<file path="src/rtl/pi_channel_scheduler.sv">
// Time-multiplexes NCH PI channels onto one shared PI datapath per simulation step.
// Issues enabled channels in ascending order, tracks results by tag, commits x/y history.

module pi_ch_lane (
  input  logic        clk,
  input  logic        rst,
  input  logic        ld,
  input  logic        wr,
  input  logic        cm,
  input  logic [31:0] x_in,
  input  logic [31:0] y_in,
  output logic [31:0] x_lat,
  output logic [31:0] x_prev,
  output logic [31:0] y_prev,
  output logic [31:0] y
);
  always_ff @(posedge clk or negedge rst) begin
    if (!rst) begin
      x_lat  <= '0;
      x_prev <= '0;
      y_prev <= '0;
      y      <= '0;
    end else begin
      if (ld) x_lat <= x_in;
      if (wr) y <= y_in;
      if (cm) begin
        x_prev <= x_lat;
        y_prev <= y;
      end
    end
  end
endmodule

module pi_channel_scheduler #(
  parameter int NCH = 4,
  parameter int LAT = 20,
  parameter int TMO = 64
) (
  input  logic              clk,
  input  logic              rst,
  input  logic              step_start,
  input  logic [NCH-1:0]    ch_en,
  input  logic [32*NCH-1:0] x_in,
  output logic              pi_sta,
  output logic [31:0]       pi_x,
  output logic [31:0]       pi_x_prev,
  output logic [31:0]       pi_y_prev,
  input  logic              pi_done,
  input  logic [31:0]       pi_y,
  output logic [32*NCH-1:0] y_out,
  output logic              step_done,
  output logic              step_ok,
  output logic              busy,
  output logic [2:0]        err
);
  localparam int PW = (NCH > 1) ? $clog2(NCH) : 1;
  localparam int CW = $clog2(NCH + 1);
  localparam int TW = $clog2(TMO + 1);

  typedef enum logic [1:0] {IDLE, ISSUE, WAIT, COMMIT} state_t;
  state_t state, state_nxt;

  logic [NCH-1:0]        pend, en_q, issue_oh;
  logic [PW-1:0]         sel, wr_ptr, rd_ptr, tag;
  logic [PW-1:0]         tagq [NCH];
  logic [CW-1:0]         cnt, cnt_nxt;
  logic [TW-1:0]         wcnt;
  logic                  push, pop, tmo, accept, fin_q, fok_q;
  logic [NCH-1:0][31:0]  x_lat, x_prv, y_prv, y_q;

  function automatic logic [PW-1:0] inc(input logic [PW-1:0] p);
    return (p == PW'(NCH - 1)) ? '0 : p + 1'b1;
  endfunction

  // Lowest pending channel goes next; issue_oh isolates that bit.
  always_comb begin
    sel = '0;
    for (int i = NCH - 1; i >= 0; i--)
      if (pend[i]) sel = PW'(i);
  end
  assign issue_oh = pend & ~(pend - 1'b1);

  assign accept  = (state == IDLE) && step_start && (ch_en != '0);
  assign push    = (state == ISSUE);
  assign pop     = pi_done && (cnt != '0);
  assign tag     = tagq[rd_ptr];
  assign cnt_nxt = cnt + CW'(push) - CW'(pop);
  assign tmo     = (state == WAIT) && !pop && (wcnt == TW'(TMO - 1));

  always_comb begin
    state_nxt = state;
    case (state)
      IDLE:    if (accept) state_nxt = ISSUE;
      ISSUE:   if ((pend & ~issue_oh) == '0) state_nxt = WAIT;
      WAIT:    if (tmo) state_nxt = IDLE;
               else if (cnt_nxt == '0) state_nxt = COMMIT;
      COMMIT:  state_nxt = IDLE;
      default: state_nxt = IDLE;
    endcase
  end

  always_ff @(posedge clk or negedge rst) begin
    if (!rst) begin
      state  <= IDLE;
      pend   <= '0;
      en_q   <= '0;
      wr_ptr <= '0;
      rd_ptr <= '0;
      cnt    <= '0;
      wcnt   <= '0;
      fin_q  <= 1'b0;
      fok_q  <= 1'b0;
      err    <= '0;
      for (int i = 0; i < NCH; i++) tagq[i] <= '0;
    end else begin
      state <= state_nxt;
      fin_q <= ((state == IDLE) && step_start && (ch_en == '0)) || tmo;
      fok_q <= (state == IDLE) && step_start && (ch_en == '0);
      if (accept) begin
        pend <= ch_en;
        en_q <= ch_en;
      end else if (push) begin
        pend <= pend & ~issue_oh;
      end
      // A timeout drops every outstanding tag; late results then flag err[1].
      if (tmo) begin
        wr_ptr <= '0;
        rd_ptr <= '0;
        cnt    <= '0;
      end else begin
        if (push) begin
          tagq[wr_ptr] <= sel;
          wr_ptr       <= inc(wr_ptr);
        end
        if (pop) rd_ptr <= inc(rd_ptr);
        cnt <= cnt_nxt;
      end
      wcnt <= ((state != WAIT) || pop) ? '0 : wcnt + 1'b1;
      err  <= err | {tmo, pi_done && (cnt == '0), step_start && (state != IDLE)};
    end
  end

  for (genvar k = 0; k < NCH; k++) begin : g_lane
    pi_ch_lane u_lane (
      .clk    (clk),
      .rst    (rst),
      .ld     (accept),
      .wr     (pop && (tag == PW'(k))),
      .cm     ((state == COMMIT) && en_q[k]),
      .x_in   (x_in[32*k +: 32]),
      .y_in   (pi_y),
      .x_lat  (x_lat[k]),
      .x_prev (x_prv[k]),
      .y_prev (y_prv[k]),
      .y      (y_q[k])
    );
  end

  assign pi_sta    = push;
  assign pi_x      = x_lat[sel];
  assign pi_x_prev = x_prv[sel];
  assign pi_y_prev = y_prv[sel];
  assign y_out     = y_q;
  assign step_done = (state == COMMIT) || fin_q;
  assign step_ok   = (state == COMMIT) || fok_q;
  assign busy      = (state != IDLE);
endmodule

</file>
<file path="config.mk">
export PLATFORM = ihp-sg13g2
export DESIGN_NAME = pi_channel_scheduler
export DESIGN_NICKNAME = d
export VERILOG_FILES = /design/src/rtl/pi_channel_scheduler.sv
export SDC_FILE = /design/constraint.sdc
export NUM_CORES = 1
export LEC_CHECK = 0
export ABC_AREA = 1
export BUFFER_PORTS_ARGS = -buffer_cell sg13g2_buf_2
export CORE_MARGIN = 18
export CORE_UTILIZATION = 50
export DETAILED_ROUTE_END_ITERATION = 7
export GPL_ROUTABILITY_DRIVEN = 0
export MAX_ROUTING_LAYER = Metal4
export PLACE_DENSITY_LB_ADDON = 0.25
export RECOVER_POWER = 100
export SLEW_MARGIN = 20
export SYNTH_ARGS = -nofsm -noshare
export SYNTH_HDL_FRONTEND = slang
export SYNTH_SLANG_ARGS = --single-unit
</file>
<file path="constraint.sdc">
create_clock -name clk -period 1.3 [get_ports clk]
set_clock_uncertainty 0.05 [all_clocks]
set_input_delay 0.065 -clock clk [delete_from_list [all_inputs] [get_ports clk]]
set_output_delay 0.065 -clock clk [all_outputs]
set_load 0.005 [all_outputs]
</file>
==> flow_summary.yaml, run 1 <==
pwr:
  pwr_density_cell_nw_per_um2: 1330
  max-vdd-ir-drop_uv: 30700
  leakage_power_summed_over_all_cells_nw: 2260
route:
  metal3_length_um: 46600
  metal2Wirelength_um: 55700
  initialDrtViolationCount: 1191
  detail-route-antenna-nets: 0
  route.metal4.wl_um: 4510
  router_iterations_before_antenna_repair: 4
  route.detailed.drc: 0
  viasPerCell: 6.55
  drt-wirelength-per-cell_um: 36.2
  postRouteWirelength_um: 107000
  vias_after_detailed_routing: 19300
sta:
  hold_viol: 0
  unrepaired_setup_endpoints_after_global_routing: "true"
  layout_setup_ws_ns: -0.292
  setup_viol: 379
  period_share: 1.22
  max_slew_margin: 0.868
  actual_slew_at_the_worst_max_slew_pin_ns: 0.331
  pins_over_their_fanout_limit: 1
  maximum_clock_frequency_ghz: 0.628
  drv_slew: 0
  timing.final.crit_period_ns: 1.59
global_routing:
  grt_first_pass_wirelength_um: 153000
  grt_use_total: 0.165
  first_global_vias: 19900
  antenna_found_initial: 0
  grt_overflow_total: 0
  grt_start_max_net_pins: 17
synth:
  synth_largest_area_cell: "sg13g2_dfrbpq_1"
  yosys_warnings: 1
  synthDominantCellAreaShare: 0.618
  synthMostInstantiatedCell: "sg13g2_dfrbpq_1"
  top_post_synthesis_cells_by_area: "sg13g2_dfrbpq_1, sg13g2_mux2_1, sg13g2_nand2_1"
  synthFlopType: "sg13g2_dfrbpq_1"
  syn_nets: 2195
  mean_post_synth_cell_area_sq_um: 21.5
  share_of_synthesized_area_occupied_by_flip_flops_and_latches: 0.618
  synth.ff_latch_count: 549
  syn_inst: 2027
  post_synth_most_frequent_cells: "sg13g2_dfrbpq_1, sg13g2_mux2_1, sg13g2_nand2_1"
  synth_cell_type_count: 29
  mappedNetlistArea_sq_um: 43500
setup_path:
  crit_path_category: "reg -> out"
  r2r_cells: 11
  timing.reg2reg.setup_slack_ns: -0.08
  startpoint_of_the_lowest_slack_register_to_register_path: "cnt[1]$_DFF_PN0_"
  worst_ep_arrival_time_ns: 1.48
  critical_path.max_fanout: 7
  rr_endpoint: "state[0]$_DFFE_PN0P_"
  worstSetupEndpointType: "output port"
  critical_path.startpoint: "pend[3]$_DFFE_PN0P_"
  start_kind: "flip-flop"
  worst_ep_required_time_ns: 1.19
hold_path:
  hold_start: "wcnt[0]$_DFF_PN0_"
  min_path_cells: 1
  hold_path_class: "reg -> reg"
  min_delay_worst_endpoint: "wcnt[0]$_DFF_PN0_"
die:
  num_tap_cells: 0
  design.die.area_sq_um: 110000
  initial_utilization: 0.507
  core_sq_um: 85800
  rows: 77
  floorplan.die.height_um: 331
  floorplan.die.width_um: 331
  top_level_ports: 399
clocking:
  worstSkewPairLatency_ns: 0.33
  cts_htree_levels: 4
  cts.path.max_buffers: 3
  tritoncts.num_buffers: 86
  clock-sinks: 549
  clkSlewWorstSetupHoldPaths_ns: 0.02
  tritoncts: "built"
  root_buffer: "sg13g2_buf_16"
cells_and_area:
  num-nets-final: 3106
  layout_cell_share_with_drive_strength_beyond_1: 0.259
  post_synthesis_to_final_layout_area_growth_pct: 37.1
  design_area_sq_um: 59700
  antenna_cells_inserted: 0
  layout.filler_cells: 3495
  final_core_utilization: 0.695
place:
  port_buffers: 398
  detailed_place.area_sq_um: 49700
  dpl.hpwl_um: 76800
run_status:
  status: "finished with violations"
  failed_checks: "max-fanout violations, negative setup slack"
job:
  max-cap-violations: 0
==> placed cells by master (no fill, tap or decap), drive strengths merged, types with 23 or more instances in the layout <==
| master | count |
|---|---|
| buf | 898 |
| nand2 | 368 |
| a22oi | 96 |
| mux2 | 384 |
| o21ai | 151 |
| a21oi | 202 |
| nor2 | 23 |
| dfrbpq | 549 |
| dlygate4sd3 | 168 |
| inv | 72 |
==> how the worst max path moves through the flow <==
| stage | endpoint | slack [ns] | depth (start not counted) |
|---|---|---|---|
| CTS | pi_x[27] | -0.34 | 9 |
| floorplan | state[0]$_DFFE_PN0P_ | 0.20 | 13 |
| global route | pi_x_prev[22] | -0.43 | 11 |
| global placement | pi_x_prev[4] | -0.07 | 10 |
| detailed placement | pi_x_prev[14] | -0.19 | 11 |
| finish | pi_x_prev[22] | -0.29 | 11 |
==> power breakdown <==
| part | switching (mW) | total (mW) | internal, mW |
|---|---|---|---|
| Combinational | 11.7 | 25.6 | 13.9 |
| Sequential | 3.95 | 37.5 | 33.5 |
| Clock | 5.21 | 16.1 | 10.9 |
| Total | 20.8 | 79.1 | 58.3 |
==> metal layers <==
layer | share of wire | track usage
Metal5 | 0 | -
Metal4 | 0.042 | 0.00410
Metal2 | 0.52 | 0.293
Metal3 | 0.44 | 0.191
==> stage by stage <==
stage	power [mW]	setup TNS [ns]	setup slack [ns]	hold WS, ns	std cells
detailed placement	57.9	-3.12	-0.194	0.208	2651
CTS	76.1	-28.68	-0.344	0.188	2930
global placement	57.3	-0.609	-0.0746	0.207	2650
finish	79.1	-30.76	-0.292	0.228	2948
global route	82.2	-87.91	-0.432	0.187	2948
floorplan	47.1	0	0.197	0.112	2027
==> kinds of logic (layout without fill, tap and decap cells) <==
| logic type | after synthesis | count (layout) | synth area share |
|---|---|---|---|
| flip-flops | 549 | 549 | 0.618 |
| AO/OA/AOI/OAI | 452 | 452 | 0.0985 |
| AND/OR/NAND/NOR | 420 | 420 | 0.0730 |
| multiplexers | 384 | 384 | 0.160 |
| buffers and inverters | 217 | 1138 | 0.0486 |
| XOR/XNOR | 5 | 5 | 0.00167 |
==> layout make-up <==
cell class | instances | area [sq um] | area share
Clock buffer | 98 | 4420 | 0.0742
Inverter | 72 | 445 | 0.00745
Multi-Input combinational cell | 1261 | 15200 | 0.255
Sequential cell | 549 | 26900 | 0.451
Timing Repair Buffer | 968 | 12700 | 0.213
==> timing repair <==
item / CTS / global route
setup buffers: 13 / 18
cloned: 0 / 0
setup endpoints to repair: 129 / 340
resized for setup: 149 / 244
endpoints found under the hold margin: 270 / 0
hold buffers: 168 / 0
pin swaps: 50 / 96
==> flip-flops by register name (all words and copies together) (netlist names) <==
name	cells
cnt	3
en_q	4
err	3
fin_q	1
fok_q	1
g_lane.u_lane.x_lat	128
g_lane.u_lane.x_prev	128
g_lane.u_lane.y	128
g_lane.u_lane.y_prev	128
pend	4
rd_ptr	2
state	2
tagq	8
wcnt	7
wr_ptr	2
==> critical path, stage by stage, from the launching register on <==
cell and delay [ns]:
sg13g2_dfrbpq_1 0.17, sg13g2_inv_2 0.04, sg13g2_o21ai_1 0.11, sg13g2_nand2_2 0.10, sg13g2_buf_8 0.11, sg13g2_inv_16 0.04, sg13g2_buf_16 0.08, sg13g2_buf_16 0.09
sg13g2_buf_16 0.08, sg13g2_a21oi_1 0.07, sg13g2_a22oi_1 0.14, sg13g2_buf_2 0.12
Power figures use the tool's default switching activity.
==> inputs of run 2 (changes only) <==
- ABC_AREA: 1 -> default
- CTS_BUF_LIST: default -> sg13g2_buf_8
- SLEW_MARGIN: 20 -> 0
==> run 2 against run 1 <==
The flow still finishes with violations (max-fanout violations, negative setup slack); sequential share of layout area is 4.9 points higher; largest power group unchanged; cell area is 9.8% lower; total power is 11% lower; highest routed layer unchanged; critical path depth is 3 lower; die area is 1.3% lower; register-to-register slack hardly changed; clock power is 40% lower; count of clock-buffer cells in the layout is 1 lower; worst hold slack worse by 0.013 ns; wire length is 14% lower; first-iteration DRC count is 46% lower; non-clock buffer count is 93 lower.
==> flow_summary.yaml, run 2 <==
setup_path:
  r2r_cells: 6
  cpPeakStageDelay_ns: 0.25
  start_kind: "flip-flop"
  rr_endpoint: "g_lane[0].u_lane.y_prev[1]$_DFFE_PN0P_"
  crit_path_cell_trace: "inv_2 -> a21oi_2 -> nor2_2 -> buf_8 -> buf_8 -> buf_8 -> mux4_1 -> buf_2"
  path_buf_inv: 5
  worst_ep_arrival_time_ns: 1.40
  critPathMostFrequentCell: "sg13g2_buf_8"
  timing.reg2reg.setup_slack_ns: -0.08
  worstSetupEndpointType: "output port"
  worst_ep_required_time_ns: 1.19
  path_delay_family: "buffers and inverters"
  crit_path_category: "reg -> out"
  critPathSlowestCell: "sg13g2_mux4_1"
  startpoint_of_the_lowest_slack_register_to_register_path: "state[0]$_DFFE_PN0P_"
  critical_path.max_fanout: 7
pwr:
  max-vdd-ir-drop_uv: 14800
  power_mw: 70.7
  leakage_power_summed_over_all_cells_nw: 2460
  pwr_density_cell_nw_per_um2: 1310
run_status:
  status: "finished with violations"
  failed_checks: "max-fanout violations, negative setup slack"
sta:
  unrepaired_setup_endpoints_after_global_routing: "true"
  pins_over_their_fanout_limit: 1
  actual_slew_at_the_worst_max_slew_pin_ns: 0.306
  period_share: 1.17
  layout_setup_ws_ns: -0.219
  max_slew_margin: 0.878
  maximum_clock_frequency_ghz: 0.658
  setup_viol: 323
  drv_slew: 0
  timing.final.crit_period_ns: 1.52
  hold_viol: 0
place:
  port_buffers: 398
  dpl_worst_slack_ns: -0.0932
  dpl.hpwl_um: 69000
synth:
  share_of_synthesized_area_occupied_by_flip_flops_and_latches: 0.627
  post_synth_most_frequent_cells: "sg13g2_dfrbpq_1, sg13g2_mux2_1, sg13g2_mux4_1"
  mappedNetlistArea_sq_um: 42900
  synth_largest_area_cell: "sg13g2_dfrbpq_1"
  top_post_synthesis_cells_by_area: "sg13g2_dfrbpq_1, sg13g2_mux2_1, sg13g2_mux4_1"
  mean_post_synth_cell_area_sq_um: 30.7
  yosys_warnings: 1
  synthFlopType: "sg13g2_dfrbpq_1"
  syn_inst: 1397
  synth_cell_type_count: 33
  syn_nets: 1565
  synthMostInstantiatedCell: "sg13g2_dfrbpq_1"
  synthDominantCellAreaShare: 0.627
  synth.ff_latch_count: 549
die:
  core_sq_um: 85100
  rows: 77
  initial_utilization: 0.504
  floorplan.die.height_um: 329
  num_tap_cells: 0
  design.die.area_sq_um: 108000
  top_level_ports: 399
  floorplan.die.width_um: 329
global_routing:
  grt_use_total: 0.149
  grt_start_max_net_pins: 17
  grt_first_pass_wirelength_um: 134000
  grt_overflow_total: 0
  first_global_vias: 16600
  antenna_found_initial: 0
cells_and_area:
  antenna_cells_inserted: 0
  layout.filler_cells: 3721
  mostFrequentLayoutCells: "sg13g2_dfrbpq_1, sg13g2_mux2_1, sg13g2_buf_1, sg13g2_buf_2, sg13g2_dlygate4sd3_1"
  final_common_cell: "sg13g2_dfrbpq_1"
  layout_cell_share_with_drive_strength_beyond_1: 0.218
  post_synthesis_to_final_layout_area_growth_pct: 25.6
  num-nets-final: 2425
route:
  router_iterations_before_antenna_repair: 4
  route.metal4.wl_um: 1270
  route.detailed.drc: 0
  initialDrtViolationCount: 649
  viasPerCell: 6.43
  drt-wirelength-per-cell_um: 40.4
  detail-route-antenna-nets: 0
  vias_after_detailed_routing: 14600
  metal3_length_um: 43000
  metal2Wirelength_um: 47300
  postRouteWirelength_um: 91600
clocking:
  root_buffer: "sg13g2_buf_8"
  tritoncts: "built"
  clkSlewWorstSetupHoldPaths_ns: 0.03
  tritoncts.num_buffers: 86
  cts_htree_levels: 4
  worstSkewPairLatency_ns: 0.35
  cts.path.max_buffers: 3
  clock-sinks: 549
hold_path:
  min_path_cells: 3
  hold_path_class: "in -> reg"
  min_delay_worst_endpoint: "g_lane[1].u_lane.x_lat[21]$_DFFE_PN0P_"
  hold_start: "x_in[53]"
job:
  max-cap-violations: 0
run 2: cell types whose count changed after synthesis, moves of 5 or more:
cell,change
sg13g2_buf_1,-22
sg13g2_buf_4,-29
sg13g2_o21ai_1,-142
sg13g2_mux2_1,+135
sg13g2_a22oi_1,-92
sg13g2_a21oi_1,-193
sg13g2_nand3_1,+5
sg13g2_nand2_1,-344
sg13g2_buf_2,-18
sg13g2_inv_1,-53
sg13g2_inv_2,-7
sg13g2_mux4_1,+98
sg13g2_buf_8,+24
sg13g2_nand2_2,-9
run 2: worst max path at each step:
stage                                      from                                      to  slack [ns]  cells after the start
after floorplan           rd_ptr[0]$_DFFE_PN0P_      g_lane[0].u_lane.y[10]$_DFFE_PN0P_        0.10                      7
after global placement    rd_ptr[0]$_DFFE_PN0P_      g_lane[0].u_lane.y[24]$_DFFE_PN0P_       -0.05                      6
after detailed placement               ch_en[2]  g_lane[0].u_lane.x_lat[23]$_DFFE_PN0P_       -0.09                      8
after CTS                   pend[2]$_DFFE_PN0P_                                pi_x[29]       -0.24                      8
after global routing        pend[2]$_DFFE_PN0P_                                pi_x[15]       -0.34                      8
final                       pend[2]$_DFFE_PN0P_                           pi_x_prev[20]       -0.22                      8
run 2: cell families (layout without fill, tap and decap cells):
kind of cell	Yosys count	after routing	share of synthesized area
multiplexers	617	617	0.307
AO/OA/AOI/OAI	27	27	0.00634
buffers and inverters	115	986	0.0404
AND/OR/NAND/NOR	80	80	0.0162
flip-flops	549	549	0.627
XOR/XNOR	9	9	0.00305
run 2: per-stage QoR:
step,hold slack [ns],std cells,util,setup TNS (ns),instance area [sq um]
2_1_floorplan,0.109,1397,-,0,42900
3_3_place_gp,0.203,1965,0.562,-1.47,47900
3_5_place_dp,0.190,1968,0.563,-3.35,47900
4_1_cts,0.0540,2247,0.630,-20.22,53600
5_1_grt,0.157,2268,0.633,-75.92,53800
6_report,0.215,2268,0.633,-35.34,53800
run 2: area by class of cell:
cell class | instances | area, sq um | share of cell area
clock buffers | 97 | 2290 | 0.0425
clock inverters | 2 | 12.7 | 0.000236
inverters | 12 | 67.1 | 0.00125
multi-input cells | 733 | 14300 | 0.265
flip-flops and latches | 549 | 26900 | 0.500
repair buffers | 875 | 10300 | 0.191
run 2: per-layer routing:
metal	up-vias	GRT usage	part of all wire
Metal5	-	-	0
Metal4	0	0.000354	0.014
Metal3	164	0.184	0.47
Metal2	6981	0.253	0.52
Metal1	7442	-	-
run 2: repair_timing:
action | 4_1_cts | 5_1_grt
endpoints found under the hold margin | 268 | 0
endpoints found under the setup margin | 187 | 272
pin swaps | 2 | 1
gates resized for setup | 64 | 55
gates cloned | 0 | 0
setup buffers | 13 | 21
hold buffers | 167 | 0
run 2: worst min-delay path, cell delays in order:
cell and delay (ns):
sg13g2_dlygate4sd3_1 0.34, sg13g2_buf_2 0.07, sg13g2_mux2_1 0.08
run 2: power breakdown:
group / switching [mW] / total [mW] / internal [mW]
sequential: 3.79 / 37.5 / 33.7
clock: 4.25 / 9.74 / 5.49
combinational: 8.21 / 23.4 / 15.2
==> inputs of run 3 (changes only) <==
- CORE_ASPECT_RATIO: default -> 2
- GPL_TIMING_DRIVEN: default -> 0
- clock period: 1.3 -> 1.6 ns (I/O delays scaled with it)
==> run 3 against run 2 <==
Global-route usage is 2.3 points higher; sequential power is 19% lower; register-to-register slack worse by 0.02 ns; first-iteration DRC count is 43% higher; non-clock buffer count is 6 lower; cell area stayed put; critical endpoint is now g_lane[2].u_lane.x_prev[15]$_DFFE_PN0P_; combinational power is 14% lower; cell count is 0.26% lower; core utilization hardly changed; largest power group unchanged; the flow still finishes with violations (max-fanout violations, negative setup slack).
==> flow_summary.yaml, run 3 (synthesized netlist as in run 2, its figures left out) <==
setup_path:
  start_kind: "flip-flop"
  worst_ep_arrival_time_ns: 1.89
  worstSetupEndpointType: "flip-flop"
  path_delay_family: "buffers and inverters"
  cpPeakStageDelay_ns: 0.23
  crit_path_category: "reg -> reg"
  path_buf_inv: 6
  critical_path_depth: 8
  critPathMostFrequentCell: "sg13g2_buf_1"
  crit_path_cell_trace: "buf_1 -> buf_1 -> nand3_1 -> buf_2 -> buf_4 -> buf_1 -> buf_2 -> mux2_1"
  critical_path.max_fanout: 8
  worst_ep_required_time_ns: 1.79
  critPathSlowestCell: "sg13g2_buf_2"
  r2r_cells: 8
cells_and_area:
  mostFrequentLayoutCells: "sg13g2_dfrbpq_1, sg13g2_mux2_1, sg13g2_buf_2, sg13g2_buf_1, sg13g2_dlygate4sd3_1"
  design_area_sq_um: 53800
  final_common_cell: "sg13g2_dfrbpq_1"
  num-nets-final: 2419
  layout_cell_share_with_drive_strength_beyond_1: 0.221
  post_synthesis_to_final_layout_area_growth_pct: 25.6
  antenna_cells_inserted: 0
route:
  router_iterations_before_antenna_repair: 5
  postRouteWirelength_um: 105000
  route.metal4.wl_um: 2160
  route.detailed.drc: 0
  metal2Wirelength_um: 57000
  detail-route-antenna-nets: 0
  drt-wirelength-per-cell_um: 46.5
  viasPerCell: 6.84
  vias_after_detailed_routing: 15500
  initialDrtViolationCount: 927
  metal3_length_um: 45900
sta:
  timing.final.crit_period_ns: 1.70
  hold_viol: 0
  layout_setup_ws_ns: -0.0963
  max_slew_margin: 0.828
  actual_slew_at_the_worst_max_slew_pin_ns: 0.432
  pins_over_their_fanout_limit: 1
  drv_slew: 0
  setup_viol: 157
  unrepaired_setup_endpoints_after_global_routing: "true"
  maximum_clock_frequency_ghz: 0.590
  period_share: 1.06
  tns_ns: -5.36
place:
  port_buffers: 397
  detailed_place.area_sq_um: 47700
  dpl_worst_slack_ns: -0.399
  dpl.hpwl_um: 79800
global_routing:
  antenna_found_initial: 0
  globalRoutemetal2Util: 0.318
  grtUsagemetal4: 0.00199
  grt_start_max_net_pins: 17
  first_global_vias: 17100
  gr-usage-metal3: 0.192
  grt_most_used_layer: "Metal2"
  grt_overflow_total: 0
  grt_use_total: 0.172
  grt_first_pass_wirelength_um: 149000
die:
  floorplan.die.height_um: 450
  initial_utilization: 0.504
  rows: 109
  design.die.area_sq_um: 109000
  num_tap_cells: 0
  floorplan.die.width_um: 243
  top_level_ports: 399
  core_sq_um: 85000
clocking:
  clock-sinks: 549
  cts.path.max_buffers: 3
  tritoncts: "built"
  clkSlewWorstSetupHoldPaths_ns: 0.04
  worstSkewPairLatency_ns: 0.37
  tritoncts.num_buffers: 86
  root_buffer: "sg13g2_buf_8"
  cts_htree_levels: 4
pwr:
  max-vdd-ir-drop_uv: 10900
  leakage_power_summed_over_all_cells_nw: 2450
  pwr_density_cell_nw_per_um2: 1080
hold_path:
  hold_path_class: "in -> reg"
  min_path_cells: 3
job:
  max-cap-violations: 0
run_status:
  failed_checks: "max-fanout violations, negative setup slack"
  status: "finished with violations"
run 3: changes by cell type in the layout (fill, tap and decap cells not counted), moves of 3 or more:
cell                  delta
sg13g2_buf_8            -17
sg13g2_buf_1            -16
sg13g2_buf_4            +13
sg13g2_buf_2             +6
sg13g2_buf_16            +5
sg13g2_dlygate4sd3_1     +3
run 3: path summary, 6_finish.rpt:
check | endpoint | from | slack [ns]
min in group asynchronous | g_lane[3].u_lane.x_lat[29]$_DFFE_PN0P_ | rst | 0.37
max in group asynchronous | g_lane[0].u_lane.y_prev[10]$_DFFE_PN0P_ | rst | 0.03
max | g_lane[2].u_lane.x_prev[15]$_DFFE_PN0P_ | state[0]$_DFFE_PN0P_ | -0.1
min reg2reg | err[1]$_DFF_PN0_ | err[1]$_DFF_PN0_ | 0.23
min | g_lane[0].u_lane.x_lat[17]$_DFFE_PN0P_ | x_in[17] | 0.23
max reg2reg | g_lane[2].u_lane.x_prev[15]$_DFFE_PN0P_ | state[0]$_DFFE_PN0P_ | -0.1
run 3: repair_timing:
item | 4_1_cts | 5_1_grt
endpoints found under the hold margin | 269 | 0
endpoints found under the setup margin | 357 | 306
cloned | 0 | 0
hold buffers | 170 | 0
pin swaps | 4 | 3
resized for setup | 133 | 53
setup buffers | 16 | 14
run 3: metrics by stage:
stage | std cells | hold slack (ns) | total power, mW | util
after floorplan | 1397 | 0.124 | 40.7 | -
after global placement | 1794 | 0.222 | 48.0 | 0.547
after detailed placement | 1968 | 0.223 | 48.7 | 0.561
after CTS | 2250 | 0.178 | 58.6 | 0.636
after global routing | 2262 | 0.170 | 60.8 | 0.633
final | 2262 | 0.226 | 58.4 | 0.633
run 3: area by class of cell:
cell class                 count  area [sq um]
buffer                        99          1610
clock buffer                  97          2290
clock inverter                 2          12.7
fill                        3750         31200
inverter                      12          68.9
multi-input combinational    733         14300
sequential                   549         26900
timing repair buffer         770          8700
run 3: where the power goes:
group,total (mW),internal [mW],switching [mW]
combinational,20.2,12.6,7.62
clock,7.99,4.46,3.53
sequential,30.2,27.4,2.79
run 3: per-layer routing:
layer | vias to the layer above | part of all wire
Metal5 | - | 0
Metal2 | 7764 | 0.54
Metal4 | 0 | 0.021
Metal3 | 279 | 0.44
Metal1 | 7422 | -
run 3: worst reg2reg max path, stage delays in order, from the launching register on:
cell and delay (ns):
sg13g2_dfrbpq_1 0.17, sg13g2_buf_1 0.10, sg13g2_buf_1 0.17, sg13g2_nand3_1 0.08, sg13g2_buf_2 0.14, sg13g2_buf_4 0.19, sg13g2_buf_1 0.23, sg13g2_buf_2 0.23
sg13g2_mux2_1 0.21
